--- src/rtl/round_sched.sv ---
// Round-robin front end that shares one `round` reducer between N_CH channels,
// tagging each in-flight sample with its channel so results return labelled.
module round_sched #(
    parameter int N_CH      = 2,
    parameter int W_IN      = 33,
    parameter int W_OUT     = 32,
    parameter int ROUND_LAT = 2,
    parameter int TAG_DEPTH = 4,
    parameter int CH_W      = $clog2(N_CH)
) (
    input  logic                   clk,
    input  logic                   arstn,
    input  logic [N_CH*W_IN-1:0]   s_data,
    input  logic [N_CH-1:0]        s_vld,
    output logic [N_CH-1:0]        s_rdy,
    output logic [W_IN-1:0]        r_data,
    output logic                   r_vld,
    input  logic [W_OUT-1:0]       r_res,
    input  logic                   r_res_vld,
    output logic [W_OUT-1:0]       m_data,
    output logic [CH_W-1:0]        m_ch,
    output logic                   m_vld,
    output logic                   err_unexp
);

    localparam int AW = $clog2(TAG_DEPTH);
    localparam int CW = AW + 1;
    localparam logic [CW-1:0] FULL_CNT = CW'(TAG_DEPTH);

    // Pointer arithmetic relies on natural wrap of a power-of-two FIFO.
    if (TAG_DEPTH < 2 || (TAG_DEPTH & (TAG_DEPTH - 1)) != 0 || N_CH < 2 || ROUND_LAT < 1)
    begin : g_bad_params
        $error("round_sched: unsupported parameter set");
    end

    logic [CH_W-1:0] ptr;
    logic [CH_W-1:0] grant_idx;
    logic            grant_vld;
    logic [CH_W:0]   cand;
    logic            take;
    logic            pop;
    logic [CH_W-1:0] next_ptr;

    logic [CH_W-1:0] tag_mem [TAG_DEPTH];
    logic [AW-1:0]   wr_ptr;
    logic [AW-1:0]   rd_ptr;
    logic [CW-1:0]   count;

    // First requester at or after ptr, wrapping modulo N_CH.
    always_comb begin
        grant_vld = 1'b0;
        grant_idx = '0;
        cand      = '0;
        for (int i = 0; i < N_CH; i++) begin
            cand = {1'b0, ptr} + (CH_W + 1)'(i);
            if (cand >= (CH_W + 1)'(N_CH)) begin
                cand = cand - (CH_W + 1)'(N_CH);
            end
            if (!grant_vld && s_vld[cand[CH_W-1:0]]) begin
                grant_vld = 1'b1;
                grant_idx = cand[CH_W-1:0];
            end
        end
    end

    // Full FIFO blocks acceptance even if a pop happens in the same cycle.
    assign take     = arstn && grant_vld && (count != FULL_CNT);
    assign s_rdy    = take ? (N_CH'(1) << grant_idx) : '0;
    assign pop      = r_res_vld && (count != '0);
    assign next_ptr = (grant_idx == CH_W'(N_CH - 1)) ? '0 : grant_idx + 1'b1;

    always_ff @(posedge clk) begin
        if (take) begin
            tag_mem[wr_ptr] <= grant_idx;
        end
    end

    always_ff @(posedge clk or negedge arstn) begin
        if (!arstn) begin
            ptr    <= '0;
            r_vld  <= 1'b0;
            r_data <= '0;
            wr_ptr <= '0;
            rd_ptr <= '0;
            count  <= '0;
        end else begin
            r_vld <= take;
            if (take) begin
                r_data <= s_data[grant_idx*W_IN +: W_IN];
                ptr    <= next_ptr;
                wr_ptr <= wr_ptr + 1'b1;
            end
            if (pop) begin
                rd_ptr <= rd_ptr + 1'b1;
            end
            case ({take, pop})
                2'b10:   count <= count + 1'b1;
                2'b01:   count <= count - 1'b1;
                default: count <= count;
            endcase
        end
    end

    // A result with no owner is still forwarded, labelled channel 0, and flagged.
    always_ff @(posedge clk or negedge arstn) begin
        if (!arstn) begin
            m_vld     <= 1'b0;
            m_data    <= '0;
            m_ch      <= '0;
            err_unexp <= 1'b0;
        end else begin
            m_vld <= r_res_vld;
            if (r_res_vld) begin
                m_data <= r_res;
                m_ch   <= pop ? tag_mem[rd_ptr] : '0;
                if (!pop) begin
                    err_unexp <= 1'b1;
                end
            end
        end
    end

endmodule

--- config.mk ---
export PLATFORM = asap7
export DESIGN_NAME = round_sched
export DESIGN_NICKNAME = d
export VERILOG_FILES = /design/src/rtl/round_sched.sv
export SDC_FILE = /design/constraint.sdc
export NUM_CORES = 1
export LEC_CHECK = 0
export BUFFER_PORTS_ARGS = -buffer_cell BUFx4_ASAP7_75t_R
export CAP_MARGIN = 20
export CELL_PAD_IN_SITES_DETAIL_PLACEMENT = 1
export CELL_PAD_IN_SITES_GLOBAL_PLACEMENT = 2
export CORE_MARGIN = 1.2
export CORE_UTILIZATION = 33
export CORNER = BC
export CTS_BUF_LIST = BUFx4_ASAP7_75t_R
export DETAILED_ROUTE_END_ITERATION = 7
export PLACE_DENSITY = 0.89
export SETUP_SLACK_MARGIN = 10.0
export SYNTH_ARGS = -nofsm -noshare
export SYNTH_HDL_FRONTEND = slang
export SYNTH_SLANG_ARGS = --single-unit
export TNS_END_PERCENT = 5
--- constraint.sdc ---
# times in ps, capacitances in fF
create_clock -name clk -period 205 [get_ports clk]
set_input_delay 41 -clock clk [delete_from_list [all_inputs] [get_ports clk]]
set_output_delay 41 -clock clk [all_outputs]
set_load 1 [all_outputs]
==> flow_metrics.env, run 1 <==
export IMPL_relSlewSlack_pct=67.6
export IMPL_setup_viol=0
export IMPL_rr_startpoint="count[1]"
export IMPL_crit_type="flop to output port"
export IMPL_grt_pass1_vias=4566
export IMPL_root_buffer="BUFx4"
export IMPL_cts_clk_slew_worst_paths_ps=19
export IMPL_synthSimpleGateAreaFrac_pct=13.7
export IMPL_clock_sinks=81
export IMPL_grt_use_total_pct=7.74
export IMPL_synth_top_area_share_pct=49.1
export IMPL_fp_coreArea_um2=176
export IMPL_critPathLaunch="count[0]"
export IMPL_multiInputGateArea_um2=23.4
export IMPL_antenna_left=0
export IMPL_finClkSkew_ps=2.67
export IMPL_row_count=49
export IMPL_drive_gt1_share_pct=39.9
export IMPL_clk_latency_ps=47
export IMPL_setup_worst_path_end_class="output port"
export IMPL_cts_tree="built"
export IMPL_drt_total_wl_um=1580
export IMPL_p_per_area_nw_per_um2=21800
export IMPL_ir_drop_mv=4.83
export IMPL_cp_slowest_cell="DFFASRHQNx1"
export IMPL_fin_crit_sh_pct=99.7
export IMPL_first_pass_iters=3
export IMPL_htree_levels=3
export IMPL_fillers=1210
export IMPL_drcViolationCount=0
export IMPL_synth_comb_area_leader="compound AO/OA/AOI/OAI gates"
export IMPL_synthAdderAreaFrac_pct=0
export IMPL_synth_warnings=1
export IMPL_start_util_pct=33.7
export IMPL_hold_path_class="primary input to flop"
export IMPL_synth_compound_area_share_pct=24.1
export IMPL_crit_family="flip-flops"
export IMPL_synthToLayoutAreaGrowth_pct=43.1
export IMPL_post_drt_wl_per_cell_um=2.09
export IMPL_via_per_inst=6.04
export IMPL_final_nets=758
export IMPL_status="finished, final reports clean"
export IMPL_worstSetupPathDepth=5
export IMPL_cts_buffers=9
export IMPL_maxSlewViolCount=0
export IMPL_hp_start="s_data[19]"
export IMPL_postLayoutCoreUtil_pct=48.2
export IMPL_tns_ps=0
export IMPL_grt_pass1_wl_um=2440
export IMPL_dr_total_vias=4575
export IMPL_slowest_delay_ps=46
export IMPL_cap_violations=0
export IMPL_crit_arrival_ps=163
export IMPL_timing_fmax_mhz=4890
export IMPL_worst_pin_slew_ps=104
export IMPL_reg2reg_slack_ps=23
export IMPL_netlist_instances=395
export IMPL_dp_hpwl_um=1250
export IMPL_synth_area_leaders="DFFASRHQNx1, AOI211x1, AOI21x1"
export IMPL_reg2reg_to="r_data[0]"
export IMPL_grt_max_degree=78
export IMPL_cts_max_path_buffers=2
export IMPL_critPathCapture="s_rdy[0]"
export IMPL_crit_fanout=4
export IMPL_drt_first_iter_violations=88
export IMPL_ff_latch_area_um2=30.4
export IMPL_yosysTopAreaCell="DFFASRHQNx1"
export IMPL_ys_types=29
export IMPL_required_ps=164
export IMPL_rsz0062_at_grt="true"
export IMPL_ff2ff_path_depth=7
export IMPL_fp_dieW_um=15.8
export IMPL_p_leak_nw=41.5
export IMPL_crit_buf_inv=2
export IMPL_ios=174
export IMPL_avgSynthCellArea_um2=0.150
export IMPL_antenna_diode_count=0
export IMPL_die_h_um=15.8
export IMPL_hold_violations=0
export IMPL_overflow=0
export IMPL_crit_chain="NAND2x1 -> OAI21x1 -> INVx2 -> AND2x4 -> BUFx6f"
export IMPL_start_kind="flop"
export IMPL_syn_area_um2=59.4
export IMPL_synth_seq_area_share_pct=51.1
export IMPL_gp_congestion=0.535
export IMPL_synth_xor_area_share_pct=1.35
export IMPL_dieArea_um2=250
export IMPL_synth_seq_cells=81
export IMPL_port_buffers=173
export IMPL_final_min_clock_period_ps=204
==> per-layer routing <==
layer	up-vias	wire length (um)	GRT usage, %
M2	2495	590	16.7
M5	0	71	2.49
M4	61	247	5.35
M7	-	0	0
M6	0	0	0
M1	1725	-	-
M3	294	670	13.8
==> power breakdown <==
group          switching (W)  total (W)  internal [W]
Clock               0.000200   0.000315      0.000115
Sequential          0.000106   0.000805      0.000699
Combinational       0.000324   0.000737      0.000413
==> logic make-up after synthesis <==
kind of cell,after synthesis
compound gates,114
flops,81
simple gates,91
other cells,1
buf+inv,103
xor+xnor,5
==> sequential cells by signal, indices dropped and copies added, names as in the netlist <==
| register | cells |
|---|---|
| ptr | 1 |
| count | 3 |
| r_vld | 1 |
| wr_ptr | 2 |
| m_ch | 1 |
| m_data | 32 |
| rd_ptr | 2 |
| err_unexp | 1 |
| r_data | 33 |
| m_vld | 1 |
| tag_mem | 4 |
==> tightest hold or removal path: stages <==
cell	delay, ps
BUFx4	16
AOI211x1	10
AOI21x1	6
==> layout by cell type (no fill, tap or decap), types with 2 or more instances in the layout <==
cell         synthesis  routed
DFFHQNx1             4       4
OR3x1                3       3
NOR2x1               6       6
OA211x2              2       2
TIEHIx1              1      77
OR2x2                2       2
NAND2x1              6       5
AOI21x1             37      37
AND4x1               3       3
INVx2                1       5
BUFx4                0     180
AND2x2              33      32
XNOR2x2              4       4
OA21x2               4       4
OAI21x1              3       3
AND3x1              35      35
BUFx6f               4       7
DFFASRHQNx1         77      77
INVx1               75      76
AO21x1              33      33
NAND2x2              1       2
BUFx3                6      20
AOI211x1            33      33
==> how the worst min path moves through the flow <==
stage                 end  slack, ps  cells past startpoint
6_report       r_data[19]         12                      3
5_1_grt        m_data[21]          8                      2
4_1_cts        m_data[21]         10                      2
3_5_place_dp   tag_mem[3]         36                      1
3_3_place_gp   tag_mem[3]         35                      1
2_1_floorplan    count[0]         24                      0
==> metrics by stage <==
step           worst slack [ps]  hold slack [ps]  power [W]  instance area [um^2]  instances
2_1_floorplan              39.3             24.1    0.00124                  62.7        471
3_3_place_gp               18.1             35.2    0.00153                  82.9        734
3_5_place_dp               14.7             35.8    0.00155                  82.9        734
4_1_cts                   -3.61             9.95    0.00187                  84.6        754
5_1_grt                   -7.03             8.08    0.00193                  85.0        757
6_report                  0.699             11.9    0.00186                  85.0        757
==> cell usage after synthesis (all sizes together) <==
master,count
DFFHQN,4
XOR2,1
AND3,35
AO21,33
XNOR2,4
AOI221,1
AOI21,37
INV,76
NAND2,7
OAI22,1
AOI211,33
DFFASRHQN,77
OA211,2
OAI21,3
AND2,33
BUF,27
NOR2,6
OR4,1
OR3,3
TIEHI,1
OA21,4
NAND3,1
OR2,2
AND4,3
==> cell type report <==
cell class	instances	share of cell area [%]
clock buffer	9	1.08
clock inverter	6	0.412
inverter	76	3.93
multi-input combinational	210	27.5
sequential	81	35.7
tap	98	3.36
tie	77	3.96
timing repair buffer	200	24.0
==> what timing repair did <==
item,in CTS,in global routing
setup buffers,4,3
setup endpoints to repair,2,2
gates cloned,0,0
pin swaps,3,2
endpoints found under the hold margin,1,0
gates resized for setup,3,2
hold buffers,1,0
Power figures use the tool's default switching activity.
==> run 2: changes to the inputs <==
Settings changed: REMOVE_ABC_BUFFERS from default to 1.
==> run 2 against run 1 <==
Against the previous run: sequential share of layout area increased by 0.17 points; clock power increased by 8.6%; critical path depth unchanged; utilization shrank 0.22 points; clock-buffer cell count up 1; non-clock buffer count is 9 lower; combinational power fell by 0.8%; sequential cell count unchanged; clock skew rose by 0.58 ps.
==> flow_metrics.env, run 2 (same netlist as run 1, synthesis figures left out) <==
export IMPL_drive_gt1_share_pct=39.3
export IMPL_crit_family="flip-flops"
export IMPL_grt_pass1_wl_um=2440
export IMPL_drt_first_iter_violations=100
export IMPL_multiInputGateArea_um2=23.3
export IMPL_htree_levels=3
export IMPL_slowest_delay_ps=48
export IMPL_seq_power_share_pct=42.9
export IMPL_cts_buffers=9
export IMPL_ir_drop_mv=5.82
export IMPL_die_h_um=15.8
export IMPL_mostFrequentLayoutCell="BUFx4"
export IMPL_drt_total_wl_um=1580
export IMPL_start_kind="flop"
export IMPL_relSlewSlack_pct=54.6
export IMPL_crit_chain="NAND2x1 -> OAI21x1 -> INVx2 -> AND2x2 -> BUFx6f"
export IMPL_row_count=49
export IMPL_setup_worst_path_end_class="output port"
export IMPL_gp_congestion=0.560
export IMPL_drcViolationCount=0
export IMPL_fp_coreArea_um2=176
export IMPL_hold_violations=0
export IMPL_cap_violations=0
export IMPL_p_per_area_nw_per_um2=22200
export IMPL_timing_fmax_mhz=4950
export IMPL_postLayoutCoreUtil_pct=47.9
export IMPL_first_pass_iters=3
export IMPL_port_buffers=173
export IMPL_fp_dieW_um=15.8
export IMPL_worst_pin_slew_ps=145
export IMPL_via_per_inst=6.11
export IMPL_fillers=1158
export IMPL_regMostFlops="r_data"
export IMPL_finClkSkew_ps=3.25
export IMPL_overflow=0
export IMPL_grt_use_total_pct=7.72
export IMPL_p_sw_share_pct=34.0
export IMPL_ff_latch_area_um2=30.4
export IMPL_power_w=0.00188
export IMPL_switchingPower_w=0.000639
export IMPL_reg_top3="r_data x33, m_data x32, tag_mem x4"
export IMPL_antenna_diode_count=0
export IMPL_maxSlewViolCount=0
export IMPL_power_frac_clock_pct=18.2
export IMPL_rsz0062_at_grt="true"
export IMPL_largest_register_ffs=33
export IMPL_ios=174
export IMPL_final_min_clock_period_ps=202
export IMPL_final_nets=749
export IMPL_layout_common_cells="BUFx4, DFFASRHQNx1, TIEHIx1"
export IMPL_grt_pass1_vias=4550
export IMPL_cts_clk_slew_worst_paths_ps=18
export IMPL_cts_max_path_buffers=2
export IMPL_crit_fanout=3
export IMPL_synthToLayoutAreaGrowth_pct=42.4
export IMPL_required_ps=164
export IMPL_dr_total_vias=4576
export IMPL_cts_tree="built"
export IMPL_post_drt_wl_per_cell_um=2.11
export IMPL_setup_viol=0
export IMPL_status="finished, final reports clean"
export IMPL_clk_latency_ps=48
export IMPL_postCtsHoldBufs=0
export IMPL_p_leak_nw=41.3
export IMPL_dieArea_um2=250
export IMPL_pwr_share_comb_pct=38.9
export IMPL_antenna_left=0
export IMPL_cp_slowest_cell="DFFASRHQNx1"
export IMPL_fin_crit_sh_pct=98.5
export IMPL_clock_sinks=81
export IMPL_hold_path_class="primary input to flop"
export IMPL_grt_max_degree=78
export IMPL_internal_power_w=0.00124
export IMPL_crit_arrival_ps=161
export IMPL_root_buffer="BUFx4"
export IMPL_crit_type="flop to output port"
export IMPL_tns_ps=0
export IMPL_crit_buf_inv=2
export IMPL_start_util_pct=33.7
export IMPL_dp_hpwl_um=1220
==> run 2: cell types whose count changed in the layout (fill, tap and decap cells not counted), moves of 2 or more <==
| cell | delta |
|---|---|
| INVx3 | +2 |
| BUFx3 | -8 |
| INVx2 | -2 |
| BUFx6f | -2 |
==> run 2: repair_timing <==
action                                  CTS  global route
endpoints found under the setup margin    2            13
cloned                                    0             0
resized for setup                         3             2
setup buffers                             4             2
pin swaps                                 3            17
==> run 2: routing by layer <==
layer	vias up	wire [um]	global-route usage [%]
M3	303	674	14.0
M7	-	0	0
M6	0	0	0
M1	1708	-	-
M2	2485	598	17.1
M5	0	75	2.57
M4	80	230	4.50
==> run 2: worst paths after layout <==
| kind | from | endpoint | slack, ps | cells past startpoint |
|---|---|---|---|---|
| min | r_res_vld | m_ch | 8 | 2 |
| max in group asynchronous | arstn | r_vld | 147 | 2 |
| max reg2reg | count[1] | r_data[30] | 9 | 6 |
| min reg2reg | tag_mem[1] | tag_mem[1] | 36 | 1 |
| max | count[1] | s_rdy[0] | 3 | 5 |
| min in group asynchronous | arstn | m_data[18] | 8 | 2 |
==> run 2: through the flow <==
stage	worst slack, ps	hold WS [ps]	instances	cell area (um^2)
floorplan	-183	24.1	444	60.3
detailed placement	18.5	36.6	727	82.5
global placement	19.2	36.3	727	82.5
global route	-3.06	3.52	749	84.6
CTS	1.18	5.11	747	84.4
finish	2.98	7.51	749	84.6
==> run 2: power by group through the flow <==
stage | clock (W) | sequential [W] | combinational (W)
CTS | 0.000352 | 0.000808 | 0.000734
global route | 0.000367 | 0.000817 | 0.000770
finish | 0.000342 | 0.000807 | 0.000731
detailed placement | 0 | 0.000826 | 0.000719
floorplan | 0 | 0.000820 | 0.000411
global placement | 0 | 0.000821 | 0.000708
==> run 2: final cells by class <==
class	count	share of cell area, %
Clock buffer	10	1.21
Clock inverter	6	0.500
Inverter	76	3.95
Multi-Input combinational cell	210	27.6
Sequential cell	81	35.9
Tap cell	98	3.38
Tie cell	77	3.98
Timing Repair Buffer	191	23.5
==> run 3: changes to the inputs <==
Settings changed: SETUP_SLACK_MARGIN 10.0 to 20.0.
Clock period 205 ps to 220 ps, I/O delays scaled along.
==> run 3 against run 2 <==
Against the previous run: the flow now finishes with violations (negative setup slack); power down 6.8%; wire length is 3.4% lower; non-clock buffer count down 2; clock skew hardly changed; setup slack got worse by 32 ps; sequential share of layout area is 0.14 points higher; die area did not move; hold slack improved by 1.8 ps; global-route usage decreased by 0.16 points; critical path depth grew 1; sequential power shrank 6.9%; clock-buffer cell count unchanged; critical path type is now flop to flop; largest power group unchanged; highest routed layer unchanged.
==> flow_metrics.env, run 3 (same netlist as run 1, synthesis figures left out) <==
export IMPL_status="complete, but fails checks"
export IMPL_failed_checks="negative setup slack"
export IMPL_slowest_delay_ps=48
export IMPL_synthToLayoutAreaGrowth_pct=41.9
export IMPL_antenna_left=0
export IMPL_ios=174
export IMPL_fp_dieW_um=15.8
export IMPL_clk_latency_ps=48
export IMPL_post_drt_wl_per_cell_um=2.04
export IMPL_crit_chain="NAND2x1 -> OAI21x1 -> BUFx3 -> BUFx24 -> AO21x1 -> XNOR2x2"
export IMPL_root_buffer="BUFx4"
export IMPL_drt_first_iter_violations=92
export IMPL_dr_total_vias=4594
export IMPL_relSlewSlack_pct=34.3
export IMPL_start_kind="flop"
export IMPL_regMostFlops="r_data"
export IMPL_drt_total_wl_um=1530
export IMPL_fin_crit_sh_pct=113
export IMPL_layout_common_cells="BUFx4, DFFASRHQNx1, TIEHIx1"
export IMPL_wl_m4_um=246
export IMPL_dieArea_um2=250
export IMPL_largest_register_ffs=33
export IMPL_crit_buf_inv=2
export IMPL_grt_use_total_pct=7.56
export IMPL_fin_ws_ps=-28.8
export IMPL_grt_pass1_wl_um=2400
export IMPL_drive_gt1_share_pct=39.1
export IMPL_final_nets=747
export IMPL_htree_levels=3
export IMPL_timing_fmax_mhz=4020
export IMPL_cts_buffers=9
export IMPL_cap_violations=0
export IMPL_clock_sinks=81
export IMPL_gp_congestion=0.546
export IMPL_cp_slowest_cell="DFFASRHQNx1"
export IMPL_die_h_um=15.8
export IMPL_reg_top3="r_data x33, m_data x32, tag_mem x4"
export IMPL_ir_drop_mv=5.51
export IMPL_reg2reg_slack_ps=-29
export IMPL_crit_family="compound AO/OA/AOI/OAI gates"
export IMPL_maxSlewViolCount=0
export IMPL_crit_type="flop to flop"
export IMPL_critPathLaunch="count[1]"
export IMPL_rsz0062_at_grt="true"
export IMPL_finClkSkew_ps=3.28
export IMPL_setup_worst_path_end_class="flop"
export IMPL_via_per_inst=6.15
export IMPL_final_cell_count_no_fill=747
export IMPL_critPathCapture="count[1]"
export IMPL_port_buffers=173
export IMPL_p_per_area_nw_per_um2=20800
export IMPL_p_leak_nw=41.0
export IMPL_crit_arrival_ps=285
export IMPL_grt_pass1_vias=4616
export IMPL_required_ps=256
export IMPL_grt_max_degree=78
export IMPL_overflow=0
export IMPL_dp_hpwl_um=1180
export IMPL_start_util_pct=33.7
export IMPL_reg2reg_to="count[1]"
export IMPL_m3_length_um=650
export IMPL_m2Wirelength_um=557
export IMPL_crit_fanout=74
export IMPL_worstSetupPathDepth=6
export IMPL_first_pass_iters=4
export IMPL_drcViolationCount=0
export IMPL_dp_cells=723
export IMPL_postCtsHoldBufs=0
export IMPL_cts_clk_slew_worst_paths_ps=19
export IMPL_rr_startpoint="count[1]"
export IMPL_antenna_diode_count=0
export IMPL_worst_pin_slew_ps=210
export IMPL_final_min_clock_period_ps=249
export IMPL_power_w=0.00175
export IMPL_cts_max_path_buffers=2
export IMPL_fp_coreArea_um2=176
export IMPL_hold_violations=0
export IMPL_row_count=49
export IMPL_ff2ff_path_depth=6
export IMPL_mostFrequentLayoutCell="BUFx4"
export IMPL_fillers=1139
export IMPL_cts_tree="built"
export IMPL_setup_viol=17
export IMPL_hold_path_class="primary input to async pin"
-- run 3: cell types whose count changed in the layout (fill, tap and decap cells not counted) --
cell / previous run / this run
BUFx3: 12 / 13
BUFx4: 181 / 182
BUFx4f: 2 / 0
BUFx6f: 5 / 3
INVx2: 3 / 4
INVx3: 3 / 1
INVx5: 0 / 1
-- run 3: through the flow --
step,hold slack (ps),instance area (um^2),TNS (ps),utilization [%],worst slack (ps)
floorplan,27.1,60.3,-5933,-,-171
global placement,36.1,82.0,0,46.5,20.2
detailed placement,36.6,82.0,0,46.5,18.9
CTS,8.49,84.3,0,47.8,14.8
global route,8.43,84.3,0,47.8,8.98
finish,9.32,84.3,-211,47.8,-28.8
-- run 3: worst min path at each step --
stage / startpoint / end / slack (ps)
after CTS: r_res_vld / m_ch / 8
after detailed placement: tag_mem[1] / tag_mem[1] / 37
after floorplan: arstn / count[0] / 27
after global placement: tag_mem[3] / tag_mem[3] / 36
final: arstn / m_data[24] / 9
after global routing: r_res_vld / m_ch / 8
-- run 3: layout make-up --
cell class | count | area (um^2) | area share [%]
sequential | 81 | 30.4 | 36.0
multi-input combinational | 210 | 23.3 | 27.7
timing repair buffer | 189 | 19.6 | 23.2
tie | 77 | 3.37 | 4.00
inverter | 76 | 3.34 | 3.96
tap | 98 | 2.86 | 3.39
clock buffer | 10 | 1.02 | 1.21
clock inverter | 6 | 0.437 | 0.519
-- run 3: layer usage --
metal / track usage [%] / vias up / share of wire, %
M7: 0 / - / 0
M6: 0 / 0 / 0
M5: 2.38 / 0 / 4.6
M4: 4.78 / 74 / 16
M3: 13.8 / 341 / 43
M2: 16.5 / 2475 / 37
M1: - / 1704 / -
-- run 3: report_power, final --
| group | internal, W | switching (W) | leakage (nW) |
|---|---|---|---|
| Sequential | 0.000651 | 0.0000998 | 9.74 |
| Combinational | 0.000384 | 0.000296 | 30.2 |
| Clock | 0.000122 | 0.000197 | 1.05 |
-- run 3: repair_timing --
action,CTS,global route
setup endpoints to repair,2,30
resized for setup,3,0
setup buffers,8,0
pin swaps,5,1
